===== config.mk =====
export PLATFORM = asap7
export DESIGN_NAME = io_bridge_n
export DESIGN_NICKNAME = d
export VERILOG_FILES = /design/src/rtl/bridge_pkg.sv /design/src/rtl/int_ctrl.sv /design/src/rtl/io_bridge_n.sv
export SDC_FILE = /design/constraint.sdc
export NUM_CORES = 1
export LEC_CHECK = 0
export BUFFER_PORTS_ARGS = -buffer_cell BUFx2_ASAP7_75t_R
export CAP_MARGIN = 25
export CORE_MARGIN = 1
export CORE_UTILIZATION = 44
export CORNER = BC
export CTS_CLUSTER_SIZE = 12
export DETAILED_ROUTE_END_ITERATION = 10
export PLACE_DENSITY = 0.82
export SLEW_MARGIN = 20
export SYNTH_ARGS = -nofsm -noshare
export SYNTH_HDL_FRONTEND = slang
export SYNTH_SLANG_ARGS = --single-unit

===== constraint.sdc =====
# times in ps, capacitances in fF
create_clock -name clk -period 160 [get_ports clk]
set_input_delay 8 -clock clk [delete_from_list [all_inputs] [get_ports clk]]
set_output_delay 8 -clock clk [all_outputs]
set_load 3 [all_outputs]

===== src/rtl/bridge_pkg.sv =====
// bridge_pkg: shared constants and types for the io_bridge_n CPU-to-peripheral bridge.
package bridge_pkg;
    localparam int IC_IPEND   = 0;
    localparam int IC_IMASK   = 1;
    localparam int IC_ICAUSE  = 2;
    localparam int IC_BADADDR = 3;
    localparam int IC_ISTAT   = 4;
    localparam int ISTAT_ERR  = 0;
    localparam int ISTAT_OVF  = 1;
    // Largest device count any instance may use (NUM_DEV <= INT_W); the IC is slot NUM_DEV.
    localparam int MAX_DEV = 63;
    typedef logic [$clog2(MAX_DEV+1)-1:0] slot_t;
endpackage


===== src/rtl/int_ctrl.sv =====
// int_ctrl: interrupt controller (edge/level capture, pending/mask/cause) plus bus-error capture.
module int_ctrl
    import bridge_pkg::*;
#(
    parameter int NUM_DEV = 4,
    parameter int DATA_W = 32,
    parameter int ADDR_W = 32,
    parameter int WIN_BITS = 4,
    parameter int INT_W = 6,
    parameter logic [NUM_DEV-1:0] EDGE_MASK = '0
) (
    input  logic                clk,
    input  logic                rst,
    input  logic [NUM_DEV-1:0]  dev_irq_i,
    input  logic                sel_i,
    input  logic                we_i,
    input  logic                re_i,
    input  logic [WIN_BITS-1:0] addr_i,
    input  logic [NUM_DEV-1:0]  wd_i,
    input  logic [NUM_DEV-1:0]  wmask_i,
    input  logic                bad_i,
    input  logic [ADDR_W-1:0]   bad_addr_i,
    output logic [DATA_W-1:0]   rd_o,
    output logic [INT_W-1:0]    hw_int_o
);
    logic [NUM_DEV-1:0] irq_q, irq_qq, ipend_q, ipend_d, imask_q, imask_d, act, clr;
    logic [ADDR_W-1:0]  badaddr_q, badaddr_d;
    logic               err_q, err_d, ovf_q, ovf_d;
    logic [7:0]         idx;
    logic [DATA_W-1:0]  cause, istat;

    assign act = ipend_q & imask_q;

    always_comb begin
        idx = '0;
        for (int i = NUM_DEV - 1; i >= 0; i--)
            if (act[i]) idx = 8'(i);
    end

    always_comb begin
        clr       = (sel_i & we_i & addr_i == WIN_BITS'(IC_IPEND)) ? wd_i & wmask_i & EDGE_MASK : '0;
        // An edge detected this cycle beats a simultaneous write-1-to-clear.
        ipend_d   = (EDGE_MASK & ((ipend_q & ~clr) | (irq_q & ~irq_qq))) | (~EDGE_MASK & irq_q);
        imask_d   = (sel_i & we_i & addr_i == WIN_BITS'(IC_IMASK)) ? (imask_q & ~wmask_i) | (wd_i & wmask_i) : imask_q;
        badaddr_d = bad_i ? bad_addr_i : badaddr_q;
        err_d     = bad_i | (err_q & ~(sel_i & re_i & addr_i == WIN_BITS'(IC_BADADDR)));
        ovf_d     = ovf_q | (bad_i & err_q);
        cause     = '0;
        cause[31] = |act;
        cause[7:0] = idx;
        istat     = '0;
        istat[ISTAT_ERR] = err_q;
        istat[ISTAT_OVF] = ovf_q;
    end

    always_ff @(posedge clk or posedge rst) begin
        if (rst) begin
            irq_q     <= '0;
            irq_qq    <= '0;
            ipend_q   <= '0;
            imask_q   <= '0;
            badaddr_q <= '0;
            err_q     <= 1'b0;
            ovf_q     <= 1'b0;
        end else begin
            irq_q     <= dev_irq_i;
            irq_qq    <= irq_q;
            ipend_q   <= ipend_d;
            imask_q   <= imask_d;
            badaddr_q <= badaddr_d;
            err_q     <= err_d;
            ovf_q     <= ovf_d;
        end
    end

    assign rd_o = addr_i == WIN_BITS'(IC_IPEND)   ? DATA_W'(ipend_q) :
                  addr_i == WIN_BITS'(IC_IMASK)   ? DATA_W'(imask_q) :
                  addr_i == WIN_BITS'(IC_ICAUSE)  ? cause :
                  addr_i == WIN_BITS'(IC_BADADDR) ? DATA_W'(badaddr_q) :
                  addr_i == WIN_BITS'(IC_ISTAT)   ? istat : '0;

    assign hw_int_o = INT_W'(act);
endmodule


===== src/rtl/io_bridge_n.sv =====
// io_bridge_n: decodes core I/O accesses onto NUM_DEV device windows plus an interrupt
// controller window, muxes read data and stalls the core on not-ready devices.
module io_bridge_n
    import bridge_pkg::*;
#(
    parameter int NUM_DEV = 4,
    parameter int DATA_W = 32,
    parameter int ADDR_W = 32,
    parameter int WIN_BITS = 4,
    parameter logic [ADDR_W-1:0] BASE_ADDR = 'h0000_7F00,
    parameter int INT_W = 6,
    parameter logic [NUM_DEV-1:0] EDGE_MASK = '0
) (
    input  logic                      clk,
    input  logic                      rst,
    input  logic [ADDR_W-1:0]         pr_addr,
    input  logic [DATA_W-1:0]         pr_wd,
    input  logic [DATA_W/8-1:0]       pr_be,
    input  logic                      io_write,
    input  logic                      io_read,
    output logic [DATA_W-1:0]         pr_rd,
    output logic                      pr_stall,
    output logic [WIN_BITS-1:0]       dev_addr,
    output logic [DATA_W-1:0]         dev_wd,
    output logic [DATA_W/8-1:0]       dev_be,
    output logic [NUM_DEV-1:0]        dev_we,
    output logic [NUM_DEV-1:0]        dev_re,
    input  logic [NUM_DEV*DATA_W-1:0] dev_rd,
    input  logic [NUM_DEV-1:0]        dev_ready,
    input  logic [NUM_DEV-1:0]        dev_irq,
    output logic [INT_W-1:0]          hw_int
);
    logic [ADDR_W-1:0]  slot_full;
    slot_t              slot;
    logic               req, is_dev, is_ic;
    logic [NUM_DEV-1:0] sel, bmask;
    logic [DATA_W-1:0]  ic_rd;

    // Addresses below BASE_ADDR wrap to a huge slot number and fall out as unmapped.
    assign slot_full = (pr_addr - BASE_ADDR) >> (WIN_BITS + 2);
    assign slot      = slot_t'(slot_full);
    assign is_dev    = slot_full < ADDR_W'(NUM_DEV);
    assign is_ic     = slot_full == ADDR_W'(NUM_DEV);
    assign req       = io_write | io_read;
    assign sel       = is_dev ? NUM_DEV'(1) << slot : '0;

    assign dev_we   = {NUM_DEV{io_write}} & sel & dev_ready;
    assign dev_re   = {NUM_DEV{io_read & ~io_write}} & sel;
    assign pr_stall = req & |(sel & ~dev_ready);
    assign dev_addr = pr_addr[WIN_BITS+1:2];
    assign dev_wd   = pr_wd;
    assign dev_be   = pr_be;
    assign pr_rd    = !req ? '0 : is_dev ? dev_rd[slot*DATA_W +: DATA_W] : is_ic ? ic_rd : '0;

    for (genvar b = 0; b < NUM_DEV; b++) begin : g_bm
        assign bmask[b] = pr_be[b/8];
    end

    int_ctrl #(
        .NUM_DEV(NUM_DEV), .DATA_W(DATA_W), .ADDR_W(ADDR_W),
        .WIN_BITS(WIN_BITS), .INT_W(INT_W), .EDGE_MASK(EDGE_MASK)
    ) u_ic (
        .clk(clk),
        .rst(rst),
        .dev_irq_i(dev_irq),
        .sel_i(is_ic),
        .we_i(io_write),
        .re_i(io_read & ~io_write),
        .addr_i(pr_addr[WIN_BITS+1:2]),
        .wd_i(pr_wd[NUM_DEV-1:0]),
        .wmask_i(bmask),
        .bad_i(req & ~is_dev & ~is_ic),
        .bad_addr_i(pr_addr),
        .rd_o(ic_rd),
        .hw_int_o(hw_int)
    );
endmodule


===== asap7_excerpts/config.mk =====
# Excerpt of asap7/config.mk
# The design's config.mk overrides what is set with ?=.
export DONT_USE_CELLS          = *x1p*_ASAP7* *xp*_ASAP7*
export DONT_USE_CELLS          += SDF* ICG*
export MIN_ROUTING_LAYER       ?= M2
export MIN_CLK_ROUTING_LAYER   ?= M4
export MAX_ROUTING_LAYER       ?= M7

===== asap7_excerpts/tech.lef =====
# Excerpt of asap7/lef/asap7_tech_1x_201209.lef
LAYER M2
  TYPE ROUTING ;
  DIRECTION HORIZONTAL ;
  WIDTH 0.018 ;
  PITCH 0.045 0.036 ;
END M2
LAYER M3
  TYPE ROUTING ;
  DIRECTION VERTICAL ;
  PITCH 0.036 ;
  WIDTH 0.018 ;
END M3
LAYER M4
  TYPE ROUTING ;
  DIRECTION HORIZONTAL ;
  PITCH 0.048 ;
  WIDTH 0.024 ;
END M4
LAYER M5
  TYPE ROUTING ;
  DIRECTION VERTICAL ;
  PITCH 0.048 ;
  WIDTH 0.024 ;
END M5
LAYER M6
  TYPE ROUTING ;
  DIRECTION HORIZONTAL ;
  PITCH 0.064 ;
  WIDTH 0.032 ;
END M6
LAYER M7
  TYPE ROUTING ;
  DIRECTION VERTICAL ;
  PITCH 0.064 ;
  WIDTH 0.032 ;
  TYPE ROUTING ;
  DIRECTION VERTICAL ;
END M7
# Excerpt of asap7/lef/asap7sc7p5t_28_R_1x_220121a.lef
SITE asap7sc7p5t
  CLASS CORE ;
  SIZE 0.054 BY 0.270 ;
END asap7sc7p5t

===== asap7_excerpts/setRC.tcl =====
# Excerpt of asap7/setRC.tcl
# Resistance in kohm and capacitance in fF, per um of wire. Final timing uses extracted values instead.
set_layer_rc -layer M2 -resistance 4.62311E-02 -capacitance 1.84542E-01
set_layer_rc -layer M3 -resistance 3.63251E-02 -capacitance 1.53955E-01
set_layer_rc -layer M4 -resistance 2.03083E-02 -capacitance 1.89434E-01
set_layer_rc -layer M5 -resistance 1.93005E-02 -capacitance 1.71593E-01
set_layer_rc -layer M6 -resistance 1.18619E-02 -capacitance 1.76146E-01
set_layer_rc -layer M7 -resistance 1.25311E-02 -capacitance 1.47030E-01
set_wire_rc -signal -resistance 3.23151E-02 -capacitance 1.73323E-01
set_wire_rc -clock -resistance 5.13971E-02 -capacitance 1.44549E-01

===== asap7_excerpts/cells.lib =====
/* Excerpt of the cell library that the flow read, with its values unchanged. Cells: for some kinds
   of gate, the type with the most total area after synthesis of the first run. It also covers part
   of the worst setup path after layout of the first run. Delay tables are given for some arcs of
   that path, cut to the rows and columns near its slews and loads. Of an arc's conditions, only
   those that set its delay on the path are kept. All files have the units and conditions of the
   first. Everything else is left out. */
/* asap7/lib/NLDM/asap7sc7p5t_AO_RVT_FF_nldm_211120.lib.gz */
library (asap7sc7p5t_AO_RVT_FF_nldm_211120) {
  delay_model : table_lookup;
  capacitive_load_unit (1,ff);
  leakage_power_unit : "1pW";
  time_unit : "1ps";
  voltage_unit : "1V";
  input_threshold_pct_fall : 50;
  input_threshold_pct_rise : 50;
  nom_temperature : 0;
  nom_voltage : 0.77;
  output_threshold_pct_fall : 50;
  output_threshold_pct_rise : 50;
  slew_lower_threshold_pct_fall : 10;
  slew_lower_threshold_pct_rise : 10;
  slew_upper_threshold_pct_fall : 90;
  slew_upper_threshold_pct_rise : 90;
  operating_conditions (PVT_0P77V_0C) {
    process : 1;
    temperature : 0;
    voltage : 0.77;
  }
  lu_table_template (delay_template_7x7_x1) {
    variable_1 : input_net_transition;
    variable_2 : total_output_net_capacitance;
  }
  cell (AO33x2_ASAP7_75t_R) {
    area : 0.1458;
    pin (Y) {
      direction : output;
      function : "(A1 * A2 * A3) + (B1 * B2 * B3)";
      timing () {
        related_pin : "A2";
        timing_sense : positive_unate;
        timing_type : combinational;
        when : "(A1 * A3 * B1 * B2 * !B3)";
        cell_fall (delay_template_7x7_x1) {
          index_1 ("5, 10");
          index_2 ("1.44, 2.88");
          values ( \
            "28.9636, 31.9531", \
            "30.1748, 33.1754" \
          );
        }
      }
    }
    pin (A1) {
      direction : input;
      capacitance : 0.545852;
    }
    pin (A2) {
      direction : input;
      capacitance : 0.48147;
    }
    pin (A3) {
      direction : input;
      capacitance : 0.514887;
    }
    pin (B1) {
      direction : input;
      capacitance : 0.579361;
    }
    pin (B2) {
      direction : input;
      capacitance : 0.521092;
    }
    pin (B3) {
      direction : input;
      capacitance : 0.542474;
    }
  }
}
/* asap7/lib/NLDM/asap7sc7p5t_INVBUF_RVT_FF_nldm_220122.lib.gz */
library (asap7sc7p5t_INVBUF_RVT_FF_nldm_211120) {
  lu_table_template (delay_template_7x7_x1) {
    variable_1 : input_net_transition;
    variable_2 : total_output_net_capacitance;
  }
  cell (BUFx2_ASAP7_75t_R) {
    area : 0.0729;
    leakage_power () {
      value : 86.9786;
    }
    pin (Y) {
      direction : output;
      function : "A";
    }
    pin (A) {
      direction : input;
      capacitance : 0.577042;
    }
  }
  cell (BUFx6f_ASAP7_75t_R) {
    area : 0.1458;
    pin (Y) {
      direction : output;
      function : "A";
      timing () {
        related_pin : "A";
        timing_sense : positive_unate;
        timing_type : combinational;
        cell_fall (delay_template_7x7_x1) {
          index_1 ("5, 10, 20");
          index_2 ("2.88, 5.76, 11.52");
          values ( \
            "11.6621, 13.293, 16.0337", \
            "13.3651, 14.9841, 17.745", \
            "16.4406, 18.0847, 20.795" \
          );
        }
      }
    }
    pin (A) {
      direction : input;
      capacitance : 1.33316;
    }
  }
  cell (INVx1_ASAP7_75t_R) {
    area : 0.04374;
    leakage_power () {
      value : 32.6162;
    }
    pin (Y) {
      direction : output;
      function : "!A";
    }
    pin (A) {
      direction : input;
      capacitance : 0.683716;
    }
  }
}
/* asap7/lib/NLDM/asap7sc7p5t_OA_RVT_FF_nldm_211120.lib.gz */
library (asap7sc7p5t_OA_RVT_FF_nldm_211120) {
  lu_table_template (delay_template_7x7_x1) {
    variable_1 : input_net_transition;
    variable_2 : total_output_net_capacitance;
  }
  cell (OA211x2_ASAP7_75t_R) {
    area : 0.11664;
    leakage_power () {
      value : 109.87;
    }
    pin (Y) {
      direction : output;
      function : "(A1 * B * C) + (A2 * B * C)";
      timing () {
        related_pin : "A2";
        timing_sense : positive_unate;
        timing_type : combinational;
        cell_fall (delay_template_7x7_x1) {
          index_1 ("5, 10, 20");
          index_2 ("1.44, 2.88");
          values ( \
            "22.2619, 25.0591", \
            "23.5575, 26.3436", \
            "26.6167, 29.4031" \
          );
        }
      }
    }
    pin (A1) {
      direction : input;
      capacitance : 0.541166;
    }
    pin (A2) {
      direction : input;
      capacitance : 0.570419;
    }
    pin (B) {
      direction : input;
      capacitance : 0.437017;
    }
    pin (C) {
      direction : input;
      capacitance : 0.447261;
    }
  }
}
/* asap7/lib/NLDM/asap7sc7p5t_SIMPLE_RVT_FF_nldm_211120.lib.gz */
library (asap7sc7p5t_SIMPLE_RVT_FF_nldm_250407) {
  lu_table_template (delay_template_7x7) {
    variable_1 : input_net_transition;
    variable_2 : total_output_net_capacitance;
  }
  cell (NAND2x1_ASAP7_75t_R) {
    area : 0.08748;
    cell_leakage_power : 73.0228;
    leakage_power () {
      value : 73.0228;
    }
    pin (Y) {
      direction : output;
      function : "(!A) + (!B)";
    }
    pin (A) {
      direction : input;
      capacitance : 1.07898;
    }
    pin (B) {
      direction : input;
      capacitance : 1.08055;
    }
  }
  cell (NOR2x1_ASAP7_75t_R) {
    area : 0.08748;
    pin (Y) {
      direction : output;
      function : "(!A * !B)";
      timing () {
        related_pin : "B";
        timing_sense : negative_unate;
        timing_type : combinational;
        cell_fall (delay_template_7x7) {
          index_1 ("10, 20, 40, 80");
          index_2 ("1.44, 2.88");
          values ( \
            "9.07232, 12.5792", \
            "11.4265, 15.6103", \
            "14.5169, 20.0074", \
            "18.6409, 25.8586" \
          );
        }
      }
    }
    pin (A) {
      direction : input;
      capacitance : 1.08944;
    }
    pin (B) {
      direction : input;
      capacitance : 1.10419;
    }
  }
}
/* asap7/lib/NLDM/asap7sc7p5t_SEQ_RVT_FF_nldm_220123.lib */
library (asap7sc7p5t_SEQ_RVT_FF_nldm_220123) {
  cell (DFFASRHQNx1_ASAP7_75t_R) {
    area : 0.37908;
    leakage_power () {
      value : 190.671;
    }
    pin (QN) {
      direction : output;
      function : "IQN";
    }
    pin (CLK) {
      direction : input;
      capacitance : 0.503152;
    }
    pin (D) {
      direction : input;
      capacitance : 0.623429;
    }
    pin (RESETN) {
      direction : input;
      capacitance : 0.802909;
    }
    pin (SETN) {
      direction : input;
      capacitance : 1.16446;
    }
    ff (IQN,IQNN) {
      clear : "!SETN";
      clocked_on : "CLK";
      next_state : "!D";
      preset : "!RESETN";
    }
  }
}

* Word-level counts from Yosys, hierarchy flattened
Index checks and enable logic that the tools add are counted.
** Storage, ports and cells
- Register bits :: 46
- Bits in latches :: 0
- Memory bits (writable) :: 0
- Memory bits (read-only) :: 0
- Bits of input ports :: 208
- Output and inout bits :: 87
- Word-level logic and storage cells :: 58
- Memories kept :: 0
** Operators by class
- Add/subtract/negate cells :: 1
- Multipliers :: 0
- Div/mod/pow operators :: 0
- $lt $le $gt $ge :: 1
- Equal/unequal tests :: 5
- Shift operators :: 2
- Multiplexer cells :: 13
- Bitwise logic cells :: 27
- Reductions and logical operators :: 3
** Operators with widths (number)
- $mux W32 :: 7
- $shiftx A128 B12 Y32 :: 1
- $sub A32 B15 Y32 const B :: 1
- $and A4 B4 Y4 :: 7
- $eq A26 B3 Y1 const B :: 1
- $lt A26 B3 Y1 const B :: 1
- $mux W8 :: 3
- $and A1 B1 Y1 :: 10
- $eq A4 B2 Y1 const B :: 2
- $not A4 Y4 :: 2
- $reduce_or A4 Y1 :: 2
- $shl A1 B6 Y4 const A :: 1
- $eq A4 B1 Y1 const B :: 1
- $eq A4 B3 Y1 const B :: 1
- $logic_not A4 Y1 :: 1
- $mux W2 :: 2
- $mux W4 :: 1
- $not A1 Y1 :: 4
- $or A4 B4 Y4 :: 1
- $or A1 B1 Y1 :: 3

* Logic depth before layout (Yosys ltp)
Gate-level depths: netlist of the first run.
- Word-level depth :: 11
- Gate-level depth with buffers :: 8
- Depth with buffers taken out :: 5

* Modules after synthesis
A second synthesis of the first run with hierarchy kept.
** Second synthesis, totals
- Cells, all modules :: 689
- Area total of the unflattened synthesis :: 74.081 um^2
** Modules (own cells, without submodules)
- io_bridge_n :: times used 1, cells each 466, area an instance 40.737 um^2, seq. area each 0.000 um^2
- int_ctrl :: times used 1, cells each 223, area an instance 33.344 um^2, seq. area each 17.438 um^2

* Least setup slack after synthesis of the first run
Ideal clock, no wire load.
- Kind :: in2out
- Start point :: in pr_addr[27]
- End point :: out pr_rd[11]
- Arrival time :: 163.9 ps
- Required time :: 152.0 ps
- Path slack :: -11.9 ps
- Stages :: 7
- Buffers on the path :: 2
- Cell sequence :: OR4x1 > OR2x2 > OR5x1 > BUFx6f > BUFx6f > OA33x2 > NOR2x2
** Between the ends
- Word-level cells in the longest chain between the ends :: 5
- Elaborated cells between the ends (all ways) :: 6
- Those cells by class :: add/sub: 1; order compare: 1; eq/ne: 1; mux: 3
** Ends and longest elaborated chain
- start, declared :: line io_bridge_n.sv:16 : input logic [ADDR_W-1:0] pr_addr,
- $sub A32 B15 Y32 (*) :: line io_bridge_n.sv:40 : assign slot_full = (pr_addr - BASE_ADDR) >> (WIN_BITS + 2);
- branches (longest 2 deep; another with $lt A26 B3 Y1)
- $mux W32 (*) (2 in series) :: line io_bridge_n.sv:53 : assign pr_rd = !req ? '0 : is_dev ? dev_rd[slot*DATA_W +: DATA_W] : is_ic ? ic_rd : '0;
- end, declared :: line io_bridge_n.sv:21 : output logic [DATA_W-1:0] pr_rd,
Every way passes the cells marked *.

* Worst setup path in the final report of the first run
- Start point :: reg u_ic.imask_q[3]
- End point :: out pr_rd[0]
** Between the ends
- Word-level cells in the longest chain between the ends :: 11
** Ends and longest elaborated chain
- start, declared :: line int_ctrl.sv:26 : logic [NUM_DEV-1:0] irq_q, irq_qq, ipend_q, ipend_d, imask_q, imask_d, act, clr;
- start signal, assigned :: line int_ctrl.sv:69 : imask_q <= imask_d;
- $and A4 B4 Y4 :: line int_ctrl.sv:32 : assign act = ipend_q & imask_q;
- $mux W2 :: line int_ctrl.sv:37 : if (act[i]) idx = 8'(i);
- $mux W8 (3 in series) :: line int_ctrl.sv:37
- $mux W32 :: line int_ctrl.sv:78 : addr_i == WIN_BITS'(IC_ICAUSE) ? cause :
- $mux W32 :: line int_ctrl.sv:77 : addr_i == WIN_BITS'(IC_IMASK) ? DATA_W'(imask_q) :
- $mux W32 :: line int_ctrl.sv:76 : assign rd_o = addr_i == WIN_BITS'(IC_IPEND) ? DATA_W'(ipend_q) :
- $mux W32 (3 in series) :: line io_bridge_n.sv:53
No other way between the ends.

* Cells and area after synthesis of the first run, for the excerpt's cell types
** Instances and area
- DFFASRHQNx1 :: number 46, area 17.438 um^2
- OA211x2 :: number 63, area 7.348 um^2
- BUFx2 :: number 94, area 6.853 um^2
- NAND2x1 :: number 60, area 5.249 um^2
- INVx1 :: number 108, area 4.724 um^2
- NOR2x1 :: number 16, area 1.400 um^2
- BUFx6f :: number 8, area 1.166 um^2
- AO33x2 :: number 1, area 0.146 um^2
- types not in the excerpt (26) :: number 248, area 28.066 um^2
- total :: number 644, area 72.390 um^2

* Worst setup path after layout of the first run, arc by arc
With extracted wires. A load is pins plus wire; the timer also models wire resistance, so a delay can differ from the table's value at that load.
** Launch
- Kind :: reg2out
- Clock arrival at the launching flip-flop :: 43.1 ps
** Arcs
- DFFASRHQNx1 :: pins CLK to QN, edges rise to rise, wire delay to the input 0.0 ps, slew at the input 19.9 ps, output load 4.09 fF, cell delay 54.3 ps
- NOR2x1 :: pins B to Y, edges rise to fall, wire delay to the input 0.4 ps, slew at the input 35.6 ps, output load 1.54 fF, cell delay 14.2 ps
- AO21x1 :: pins A2 to Y, edges fall to fall, wire delay to the input 0.1 ps, slew at the input 16.6 ps, output load 0.79 fF, cell delay 16.8 ps
- AO33x2 :: pins A2 to Y, edges fall to fall, wire delay to the input 0.1 ps, slew at the input 7.6 ps, output load 1.17 fF, cell delay 29.0 ps
- OA211x2 :: pins A2 to Y, edges fall to fall, wire delay to the input 0.2 ps, slew at the input 10.4 ps, output load 0.91 fF, cell delay 22.6 ps
- OA21x2 :: pins A1 to Y, edges fall to fall, wire delay to the input 0.1 ps, slew at the input 9.8 ps, output load 1.54 fF, cell delay 18.1 ps
- BUFx6f :: pins A to Y, edges fall to fall, wire delay to the input 0.1 ps, slew at the input 8.4 ps, output load 3.57 fF, cell delay 13.0 ps
** At the end point
- Arrival time :: 212.8 ps
- Required time :: 152.0 ps
- Path slack :: -60.8 ps

==> results of run 1 <==
area by class of cell:
type	instances	share of cell area, %
well taps	94	2.62
tie cells	48	2.01
clock buffers	7	0.628
clock inverters	1	0.0698
inverters	109	4.61
repair buffers	378	32.5
flip-flops and latches	46	16.7
multi-input cells	384	40.8
metrics by stage:
step	TNS, ps	util, %	setup WS (ps)	hold WS (ps)	area (um^2)
floorplan	-232	-	-10.2	-1.97	74.6
global placement	-1993	57.9	-39.2	9.03	94.1
detailed placement	-2012	57.9	-39.1	9.13	94.1
CTS	-1407	63.8	-61.1	0.0279	104
global route	-1576	64.3	-65.7	1.21	104
finish	-1403	64.3	-60.8	2.90	104
power groups by stage:
stage	logic (W)	registers [W]	clock network (W)
floorplan	0.000322	0.000415	0
global placement	0.000446	0.000415	0
detailed placement	0.000450	0.000416	0
CTS	0.000494	0.000406	0.000241
global route	0.000525	0.000407	0.000251
finish	0.000505	0.000406	0.000239
how the worst max path moves through the flow:
stage / start / endpoint / slack, ps / cells past startpoint
floorplan: pr_addr[17] / pr_rd[11] / -10 / 7
global placement: pr_addr[17] / pr_rd[12] / -39 / 8
detailed placement: pr_addr[17] / pr_rd[13] / -39 / 8
CTS: u_ic.imask_q[2]$_DFFE_PP0P_ / pr_rd[0] / -61 / 6
global route: u_ic.imask_q[3]$_DFFE_PP0P_ / pr_rd[0] / -66 / 6
finish: u_ic.imask_q[3]$_DFFE_PP0P_ / pr_rd[0] / -61 / 6
flip-flops by register name, summed over array words and instances (netlist names):
signal	cells
u_ic.badaddr_q	32
u_ic.err_q	1
u_ic.imask_q	4
u_ic.ipend_d	4
u_ic.ipend_q	4
u_ic.ovf_q	1
cells by family (layout without fill, tap and decap cells):
logic type	Yosys count	after routing	synth area share, %
buffers and inverters	212	495	17.8
and+or+nand+nor	193	193	25.9
AOI/OAI and AO/OA	191	191	32.1
DFF	46	46	24.1
other	2	48	0.121
worst min-delay path, stage by stage:
cell	delay, ps
BUFx2	12
BUFx2	13
AO221x1	15
OA21x2	12
repair_timing:
action,in CTS,in global routing
hold endpoints to repair,79,4
setup endpoints to repair,41,43
setup buffers,4,4
cloned,4,0
resized for setup,111,24
hold buffers,60,4
pin swaps,44,21
Yosys cell counts (2+ instances only):
| library cell | instances |
|---|---|
| AND2x2 | 11 |
| AND3x1 | 5 |
| AND4x1 | 16 |
| AND5x1 | 4 |
| AO21x1 | 15 |
| AO221x1 | 32 |
| AOI211x1 | 2 |
| AOI21x1 | 5 |
| BUFx2 | 94 |
| BUFx6f | 8 |
| DFFASRHQNx1 | 46 |
| INVx1 | 108 |
| NAND2x1 | 60 |
| NOR2x1 | 16 |
| NOR2x2 | 20 |
| OA211x2 | 63 |
| OA21x2 | 40 |
| OA33x2 | 27 |
| OAI22x1 | 2 |
| OR2x2 | 12 |
| OR3x1 | 33 |
| OR4x1 | 10 |
| OR5x1 | 4 |
layer usage:
layer	vias to the layer above	global-route usage, %	wire, um
M7	-	0	0
M6	0	0.258	2
M5	18	5.19	153
M4	175	4.67	317
M3	672	23.6	1070
M2	3890	25.3	734
M1	2851	-	-
==> flow_metrics.tcl, run 1 <==
set metrics [dict create \
    die-height_um 14.8 \
    synth_warnings 1 \
    r2r-start "u_ic.imask_q[3]$_DFFE_PP0P_" \
    antenna_cells 0 \
    clkPwrFrac_pct 20.8 \
    setup_ws_ps -60.8 \
    crit_buf_inv 1 \
    yosysTopAreaCellShare_pct 24.1 \
    ys_dominant_reg_cell "DFFASRHQNx1" \
    leakage_nw 66.1 \
    area_growth_pct 44.2 \
    cpPeakStageDelay_ps 54 \
    worstMarginPinSlew_ps 109 \
    fin_worst_skew_ps 1.82 \
    yosys_register_bits 46 \
    slew-limit-headroom_pct 66.0 \
    synth.area.top_cells "DFFASRHQNx1 24%, OA211x2 10%, BUFx2 9.5%" \
    insertion_delay_ps 43 \
    grt_pass1_vias 7069 \
    violations "setup timing" \
    final-seq-area_um2 17.4 \
    min_path_cells 4 \
    whs_endpoint "u_ic.badaddr_q[30]$_DFFE_PP0P_" \
    synth.cell_area_um2 72.4 \
    final_cell_mix "235 x BUFx2, 106 x INVx1, 72 x BUFx3" \
    swShare_pct 33.7 \
    start_util_pct 44.6 \
    netlist_instances 644 \
    crit_required_ps 152 \
    grt_pass1_wl_mm 3.48 \
    drive_gt1_share_pct 58.7 \
    fin_crit_sh_pct 138 \
    ir_drop_v 0.00404 \
    fmax_mhz 4530 \
    grt_max_degree 47 \
    clk_pin_slew_ps 21 \
    avgSynthCellArea_um2 0.112 \
    yosys.area.top_type "DFFASRHQNx1" \
    n_fill_cell 843 \
    crit_type "reg2out" \
    reg2reg_slack_ps 67 \
    ios 295 \
    nets 1180 \
    crit_path_start_kind "register" \
    io_buffers 230 \
    place.gp.congestion 0.587 \
    async_flop_share_pct 100 \
    multiInputGateArea_um2 42.6 \
    synthDistinctLibCells 34 \
    final_common_cell "BUFx2" \
    via_count 7606 \
    drtIter0Drc 293 \
    grt.overflow.total 0 \
    status "complete, but fails checks" \
    critPathTopFamily "compound AO/OA/AOI/OAI gates" \
    p_total_w 0.00115 \
    grtUsageTotal_pct 12.0 \
    drt-vias-per-instance 7.13 \
    fin_cells 1067 \
    ant_nets 0 \
    routed_wl_mm 2.28 \
    htreeDepth 2 \
    cts_root_buffer "BUFx4" \
    wire_per_inst_um 2.13 \
    worst_setup_path_end_kind "output port" \
    intPower_w 0.000762 \
    worstHoldPathType "in2reg" \
    hold_viol_final 0 \
    power_frac_seq_pct 35.3 \
    drt_pre_antenna_iters 4 \
    p_sw_w 0.000388 \
    crit_chain "NOR2x1, AO21x1, AO33x2, OA211x2, OA21x2, BUFx6f" \
    worstPathArrival_ps 213 \
    rows 47 \
    place_inst 989 \
    drc_errors 0 \
    rr_endpoint "u_ic.imask_q[3]$_DFFE_PP0P_" \
    cp_slowest_cell "DFFASRHQNx1" \
    combPwrFrac_pct 43.9 \
    cts.sinks 46 \
    setup-violations-final 41 \
    seq_area_frac_synth_pct 24.1 \
    maxSlewViolCount 0 \
    fp.dieW_um 14.8 \
    min_from "pr_addr[30]" \
    path_max_fanout 4 \
    core_area_um2 162 \
    cts_made_buffers 5 \
    drv_cap 0 \
    reg2reg_depth 2 \
    power.density_nw_per_um2 11000 \
    fp.dieArea_um2 220 \
    cts_tree "built" \
    clockBufferDepth 2 \
    fin_crit_ps 221 \
    rsz0062_at_grt "true" \
    post-dp-hpwl_mm 1.66 \
]
(Power assumes the default switching activity.)
==> run 2: changes to the inputs <==
- MAX_ROUTING_LAYER: unset -> M5
- SYNTH_HIERARCHICAL: unset -> 1
- SYNTH_MINIMUM_KEEP_SIZE: unset -> 0
==> run 2 against run 1 <==
The run still ends with setup timing unresolved; non-clock buffer count rose by 27; hold slack got worse by 2.5 ps; sequential power barely moved; utilization rose by 1.6 points; cell count rose by 7.5%.
==> flow_metrics.tcl, run 2 <==
set metrics [dict create \
    worst_setup_path_end_kind "output port" \
    synth.most_common_cell "INVx1" \
    fp.dieW_um 15.0 \
    seq_area_frac_synth_pct 23.5 \
    crit_path_start_kind "register" \
    synthDistinctLibCells 33 \
    avgSynthCellArea_um2 0.108 \
    async_flop_share_pct 100 \
    min_path_cells 3 \
    worstPathArrival_ps 225 \
    slew-limit-headroom_pct 62.5 \
    crit_required_ps 152 \
    core_area_um2 164 \
    cts_made_buffers 5 \
    violations "setup timing" \
    ys_dominant_reg_cell "DFFASRHQNx1" \
    crit_type "reg2out" \
    clockBufferDepth 2 \
    min_from "pr_addr[6]" \
    intPower_w 0.000782 \
    final-seq-area_um2 17.4 \
    rows 47 \
    ir_drop_v 0.00448 \
    setup_ws_ps -73.1 \
    post-dp-hpwl_mm 1.72 \
    fin_setup_tns_ps -4810 \
    grtUsageTotal_pct 16.0 \
    grt_pass1_wl_mm 3.56 \
    p_sw_w 0.000409 \
    whs_endpoint "u_ic/badaddr_q[6]$_DFFE_PP0P_" \
    rr_endpoint "u_ic/imask_q[0]$_DFFE_PP0P_" \
    fp.dieArea_um2 224 \
    path_max_fanout 4 \
    wl_m3_mm 1.04 \
    ant_nets 0 \
    largest-register "u_ic/badaddr_q" \
    maxSlewViolCount 0 \
    antenna_cells 0 \
    ios 295 \
    rsz0062_at_grt "true" \
    hold_viol_final 0 \
    drt-vias-per-instance 6.63 \
    fin_crit_sh_pct 146 \
    final_common_cell "BUFx2" \
    combPwrFrac_pct 42.3 \
    start_util_pct 45.2 \
    holdWs_ps 0.414 \
    r2r-start "u_ic/imask_q[0]$_DFFE_PP0P_" \
    yosys_register_bits 46 \
    status "complete, but fails checks" \
    nets 1260 \
    grt_max_degree 47 \
    io_buffers 230 \
    grt_pass1_vias 6974 \
    leakage_nw 67.6 \
    worstHoldPathType "in2reg" \
    power.density_nw_per_um2 11000 \
    reg2reg_depth 4 \
    fin_crit_ps 233 \
    routed_wl_mm 2.36 \
    wire_per_inst_um 2.05 \
    drt_pre_antenna_iters 4 \
    htreeDepth 2 \
    synth.cell_area_um2 74.1 \
    cts_tree "built" \
    grt.overflow.total 0 \
    route.m4.wl_um 308 \
    crit_chain "NOR2x1, OR2x2, OA33x2, NAND2x1, INVx1, OR4x1, AOI21x1, BUFx3" \
    yosys.area.top_type "DFFASRHQNx1" \
    wl_m2_um 851 \
    fin_worst_skew_ps 0.317 \
    setup-violations-final 79 \
    die-height_um 15.0 \
    clk_pin_slew_ps 21 \
    drive_gt1_share_pct 53.6 \
    cts.sinks 46 \
    synth.area.top_cells "DFFASRHQNx1 24%, NAND2x1 12%, OA211x2 10%" \
    place.gp.congestion 0.669 \
    cpPeakStageDelay_ps 48 \
    pre_cts_ws_ps -103 \
    multiInputGateArea_um2 44.7 \
    clkPwrFrac_pct 23.5 \
    cp_slowest_cell "DFFASRHQNx1" \
    netlist_top_cells_count "119 x INVx1, 105 x NAND2x1, 85 x BUFx2" \
    power_frac_seq_pct 34.1 \
    reg2reg_slack_ps 51 \
    n_fill_cell 800 \
    via_count 7609 \
    cts_root_buffer "BUFx4" \
    synth_warnings 33 \
    swShare_pct 34.3 \
    yosysTopAreaCellShare_pct 23.5 \
    drv_cap 0 \
    drtIter0Drc 145 \
    largest_reg_flops 32 \
    drc_errors 0 \
    utilization_pct 65.9 \
    netlist_instances 689 \
    fmax_mhz 4290 \
    worstMarginPinSlew_ps 120 \
    final_cell_mix "259 x BUFx2, 118 x INVx1, 101 x BUFx3" \
    insertion_delay_ps 44 \
    area_growth_pct 45.8 \
]
-- run 2: changes by cell type in the layout (fill, tap and decap cells not counted), sizes merged, moves of 3 or more --
| cell | change |
|---|---|
| AND2 | -3 |
| OR3 | -25 |
| OR4 | +64 |
| AO221 | -31 |
| AND4 | -7 |
| INV | +11 |
| OR2 | -8 |
| NAND2 | +47 |
| OR5 | -3 |
| BUF | +26 |
| OA33 | -25 |
| AOI21 | +31 |
-- run 2: metal layers --
metal | vias up | part of all wire (%) | track usage [%]
M7 | - | 0 | -
M6 | 0 | 0 | -
M5 | 0 | 6.7 | 5.13
M4 | 181 | 13 | 3.58
M3 | 633 | 44 | 23.2
M2 | 3833 | 36 | 28.3
M1 | 2962 | - | -
-- run 2: how the worst max path moves through the flow --
stage                                 from                              to  slack (ps)  cells past startpoint
2_1_floorplan                  pr_addr[11]  u_ic/badaddr_q[18]$_DFFE_PP0P_         -94                     12
4_1_cts        u_ic/imask_q[1]$_DFFE_PP0P_                        pr_rd[1]         -72                      8
6_report       u_ic/imask_q[1]$_DFFE_PP0P_                        pr_rd[1]         -73                      8
3_5_place_dp                    pr_addr[8]  u_ic/badaddr_q[20]$_DFFE_PP0P_        -103                     10
3_3_place_gp                    pr_addr[8]  u_ic/badaddr_q[26]$_DFFE_PP0P_        -100                     10
5_1_grt        u_ic/imask_q[1]$_DFFE_PP0P_                        pr_rd[1]         -79                      8
-- run 2: metrics by stage --
| stage | cells | total power, W | cell area [um^2] |
|---|---|---|---|
| 5_1_grt | 1147 | 0.00122 | 108 |
| 6_report | 1147 | 0.00119 | 108 |
| 4_1_cts | 1146 | 0.00118 | 107 |
| 2_1_floorplan | 735 | 0.000708 | 77.0 |
| 3_3_place_gp | 1043 | 0.000833 | 95.9 |
| 3_5_place_dp | 1043 | 0.000839 | 95.9 |
-- run 2: cells by family (layout without fill, tap and decap cells) --
family          after synthesis  after routing  share of synthesized area (%)
compound gates              161            161                           24.1
xor+xnor                      4              4                          0.866
buf+inv                     215            532                           17.8
flops                        46             46                           23.5
other cells                   2             48                          0.118
simple gates                261            262                           33.5
-- run 2: area by class of cell --
| type | instances | area share, % |
|---|---|---|
| Clock inverter | 2 | 0.162 |
| Inverter | 119 | 4.86 |
| Clock buffer | 6 | 0.689 |
| Sequential cell | 46 | 16.1 |
| Tie cell | 48 | 1.94 |
| Multi-Input combinational cell | 427 | 41.4 |
| Timing Repair Buffer | 405 | 32.2 |
| Tap cell | 94 | 2.54 |
-- run 2: worst max-delay path: cells and delay by family (launching register included) --
family	cells	cell delay, ps
and+or+nand+nor	4	74
DFF	1	48
AOI/OAI and AO/OA	2	35
buffers and inverters	2	22
-- run 2: power by group through the flow --
stage	clock network (W)	logic, W	registers (W)
detailed placement	0	0.000426	0.000412
global route	0.000291	0.000523	0.000408
finish	0.000280	0.000504	0.000406
CTS	0.000281	0.000496	0.000403
floorplan	0	0.000298	0.000409
global placement	0	0.000422	0.000411
-- run 2: timing repair --
action / 4_1_cts / 5_1_grt
setup endpoints to repair: 79 / 81
gates resized for setup: 103 / 20
pin swaps: 28 / 18
hold buffers: 74 / 3
gates cloned: 9 / 1
hold endpoints to repair: 83 / 3
setup buffers: 12 / 1
==> run 3: changes to the inputs <==
--- a/constraint.sdc
+++ b/constraint.sdc
@@ -4,2 +4,2 @@
 set_output_delay 8 -clock clk [all_outputs]
-set_load 3 [all_outputs]
+set_load 1 [all_outputs]
==> run 3 against run 2 <==
The flow still finishes with violations (setup timing); power shrank 2.7%; sequential power is essentially flat; die area is the same; highest routed layer unchanged.
==> flow_metrics.tcl, run 3 (same netlist as run 2, synthesis figures left out) <==
set metrics [dict create \
    cts_made_buffers 5 \
    drtIter0Drc 191 \
    status "complete, but fails checks" \
    clockBufferDepth 2 \
    core_area_um2 164 \
    crit_path_frequent_cell "BUFx6f" \
    crit_chain "BUFx6f, AND4x2, AO21x1, XNOR2x2, OR4x1, OR5x1, BUFx3, BUFx6f, OA21x2, BUFx6f, INVx8, BUFx12f, OA21x2" \
    fin_crit_sh_pct 147 \
    n_fill_cell 793 \
    place.gp.congestion 0.629 \
    rsz0062_at_grt "true" \
    die-height_um 15.0 \
    start_util_pct 45.2 \
    min_path_cells 4 \
    cpPeakStageDelay_ps 31 \
    hold_viol_final 0 \
    drv_cap 0 \
    intPower_w 0.000771 \
    crit_buf_inv 6 \
    area_growth_pct 46.8 \
    largest-register "u_ic/badaddr_q" \
    swShare_pct 33.4 \
    violations "setup timing" \
    critPathTopFamily "simple AND/OR/NAND/NOR gates" \
    via_count 7789 \
    reg2reg_depth 4 \
    leakage_nw 69.4 \
    p_total_w 0.00116 \
    cts_root_buffer "BUFx4" \
    combPwrFrac_pct 44.6 \
    fp.dieW_um 15.0 \
    drive_gt1_share_pct 53.4 \
    place_inst 1045 \
    setup-violations-final 79 \
    cts.sinks 46 \
    grt_max_degree 47 \
    ios 295 \
    clkPwrFrac_pct 20.3 \
    grt.overflow.total 0 \
    utilization_pct 66.4 \
    insertion_delay_ps 42 \
    multiInputGateArea_um2 44.3 \
    power_frac_seq_pct 35.1 \
    io_buffers 230 \
    drt-vias-per-instance 6.78 \
    cp_slowest_cell "AND4x2" \
    clk_pin_slew_ps 17 \
    final_common_cell "BUFx2" \
    routed_wl_mm 2.43 \
    crit_path_start_kind "input port" \
    fin_cells 1149 \
    fin_crit_ps 235 \
    fp.dieArea_um2 224 \
    r2r-start "u_ic/imask_q[0]$_DFFE_PP0P_" \
    worstPathArrival_ps 264 \
    power.density_nw_per_um2 10700 \
    maxSlewViolCount 0 \
    fin_worst_skew_ps 0.548 \
    grtUsageTotal_pct 15.8 \
    wire_per_inst_um 2.12 \
    ant_nets 0 \
    htreeDepth 2 \
    p_sw_w 0.000387 \
    worstHoldPathType "in2reg" \
    cts_tree "built" \
    path_max_fanout 6 \
    fmax_mhz 4260 \
    largest_reg_flops 32 \
    slew-limit-headroom_pct 61.5 \
    critPathLaunch "pr_addr[11]" \
    final-seq-area_um2 17.4 \
    worstMarginPinSlew_ps 123 \
    crit_type "in2reg" \
    ir_drop_v 0.00422 \
    drt_pre_antenna_iters 4 \
    nets 1264 \
    worst_setup_path_end_kind "register" \
    setup_ws_ps -74.7 \
    grt_pass1_vias 6936 \
    drc_errors 0 \
    post-dp-hpwl_mm 1.70 \
    antenna_cells 0 \
    final_cell_mix "252 x BUFx2, 116 x INVx1, 112 x BUFx3" \
    min_from "pr_addr[1]" \
    worst-path-stages 13 \
    rows 47 \
    crit_required_ps 189 \
    grt_pass1_wl_mm 3.54 \
]
==> run 3: cell count changes in the layout (fill, tap and decap cells not counted), moves of 2 or more <==
| cell | delta |
|---|---|
| AND3x1 | +2 |
| BUFx12f | +8 |
| BUFx2 | -7 |
| BUFx3 | +11 |
| BUFx6f | -9 |
| INVx1 | -2 |
| INVx2 | +2 |
| NAND2x1 | +2 |
| NAND2x2 | -2 |
==> run 3: final timing paths <==
| check | slack (ps) | to |
|---|---|---|
| worst max-delay path | -75 | u_ic/badaddr_q[20]$_DFFE_PP0P_ |
| worst max register to register | 51 | u_ic/imask_q[0]$_DFFE_PP0P_ |
| worst min register to register | 31 | u_ic/ipend_q[0]$_DFF_PP0_ |
| worst min-delay path | 2 | u_ic/badaddr_q[1]$_DFFE_PP0P_ |
| max in group asynchronous | 124 | u_ic/badaddr_q[26]$_DFFE_PP0P_ |
| min in group asynchronous | 7 | u_ic/ipend_d[1]$_DFF_PP0_ |
==> run 3: timing repair <==
action | CTS | global route
gates cloned | 8 | 6
gates resized for setup | 85 | 35
hold buffers | 66 | 3
hold endpoints to repair | 74 | 3
pin swaps | 18 | 17
endpoints found under the setup margin | 79 | 80
setup buffers | 7 | 10
==> run 3: per-layer routing <==
layer	wire length (um)	vias up	GRT usage (%)	part of all wire [%]
M7	0	-	-	0
M6	0	0	-	0
M5	142	0	4.18	5.8
M4	325	191	3.86	13
M3	1090	653	22.6	45
M2	880	3977	28.8	36
M1	-	2968	-	-
==> run 3: worst min-delay path: stages <==
cell    delay (ps)
BUFx2           10
BUFx2           12
BUFx2           12
OA21x2          16
==> run 3: cell type report <==
cell class / instances / share of cell area [%]
sequential: 46 / 16.0
tap: 94 / 2.52
timing repair inverter: 1 / 0.134
clock buffer: 6 / 0.630
inverter: 119 / 4.87
timing repair buffer: 408 / 33.1
multi-input combinational: 427 / 40.8
tie: 48 / 1.93
==> run 3: power groups by stage <==
stage          clock network, W  registers, W  logic, W
4_1_cts                0.000232      0.000403  0.000483
5_1_grt                0.000248      0.000407  0.000535
6_report               0.000235      0.000406  0.000517
3_3_place_gp                  0      0.000411  0.000421
2_1_floorplan                 0      0.000409  0.000282
3_5_place_dp                  0      0.000412  0.000426
==> run 3: through the flow <==
step | setup TNS, ps | setup slack, ps | area (um^2) | hold WS (ps)
after floorplan | -4752 | -93.9 | 76.7 | -1.97
after global placement | -6684 | -98.6 | 96.1 | 9.04
after detailed placement | -6943 | -103 | 96.1 | 9.12
after CTS | -5019 | -68.9 | 105 | 0.0272
after global routing | -5416 | -76.7 | 109 | 0.600
final | -5182 | -74.7 | 109 | 2.11
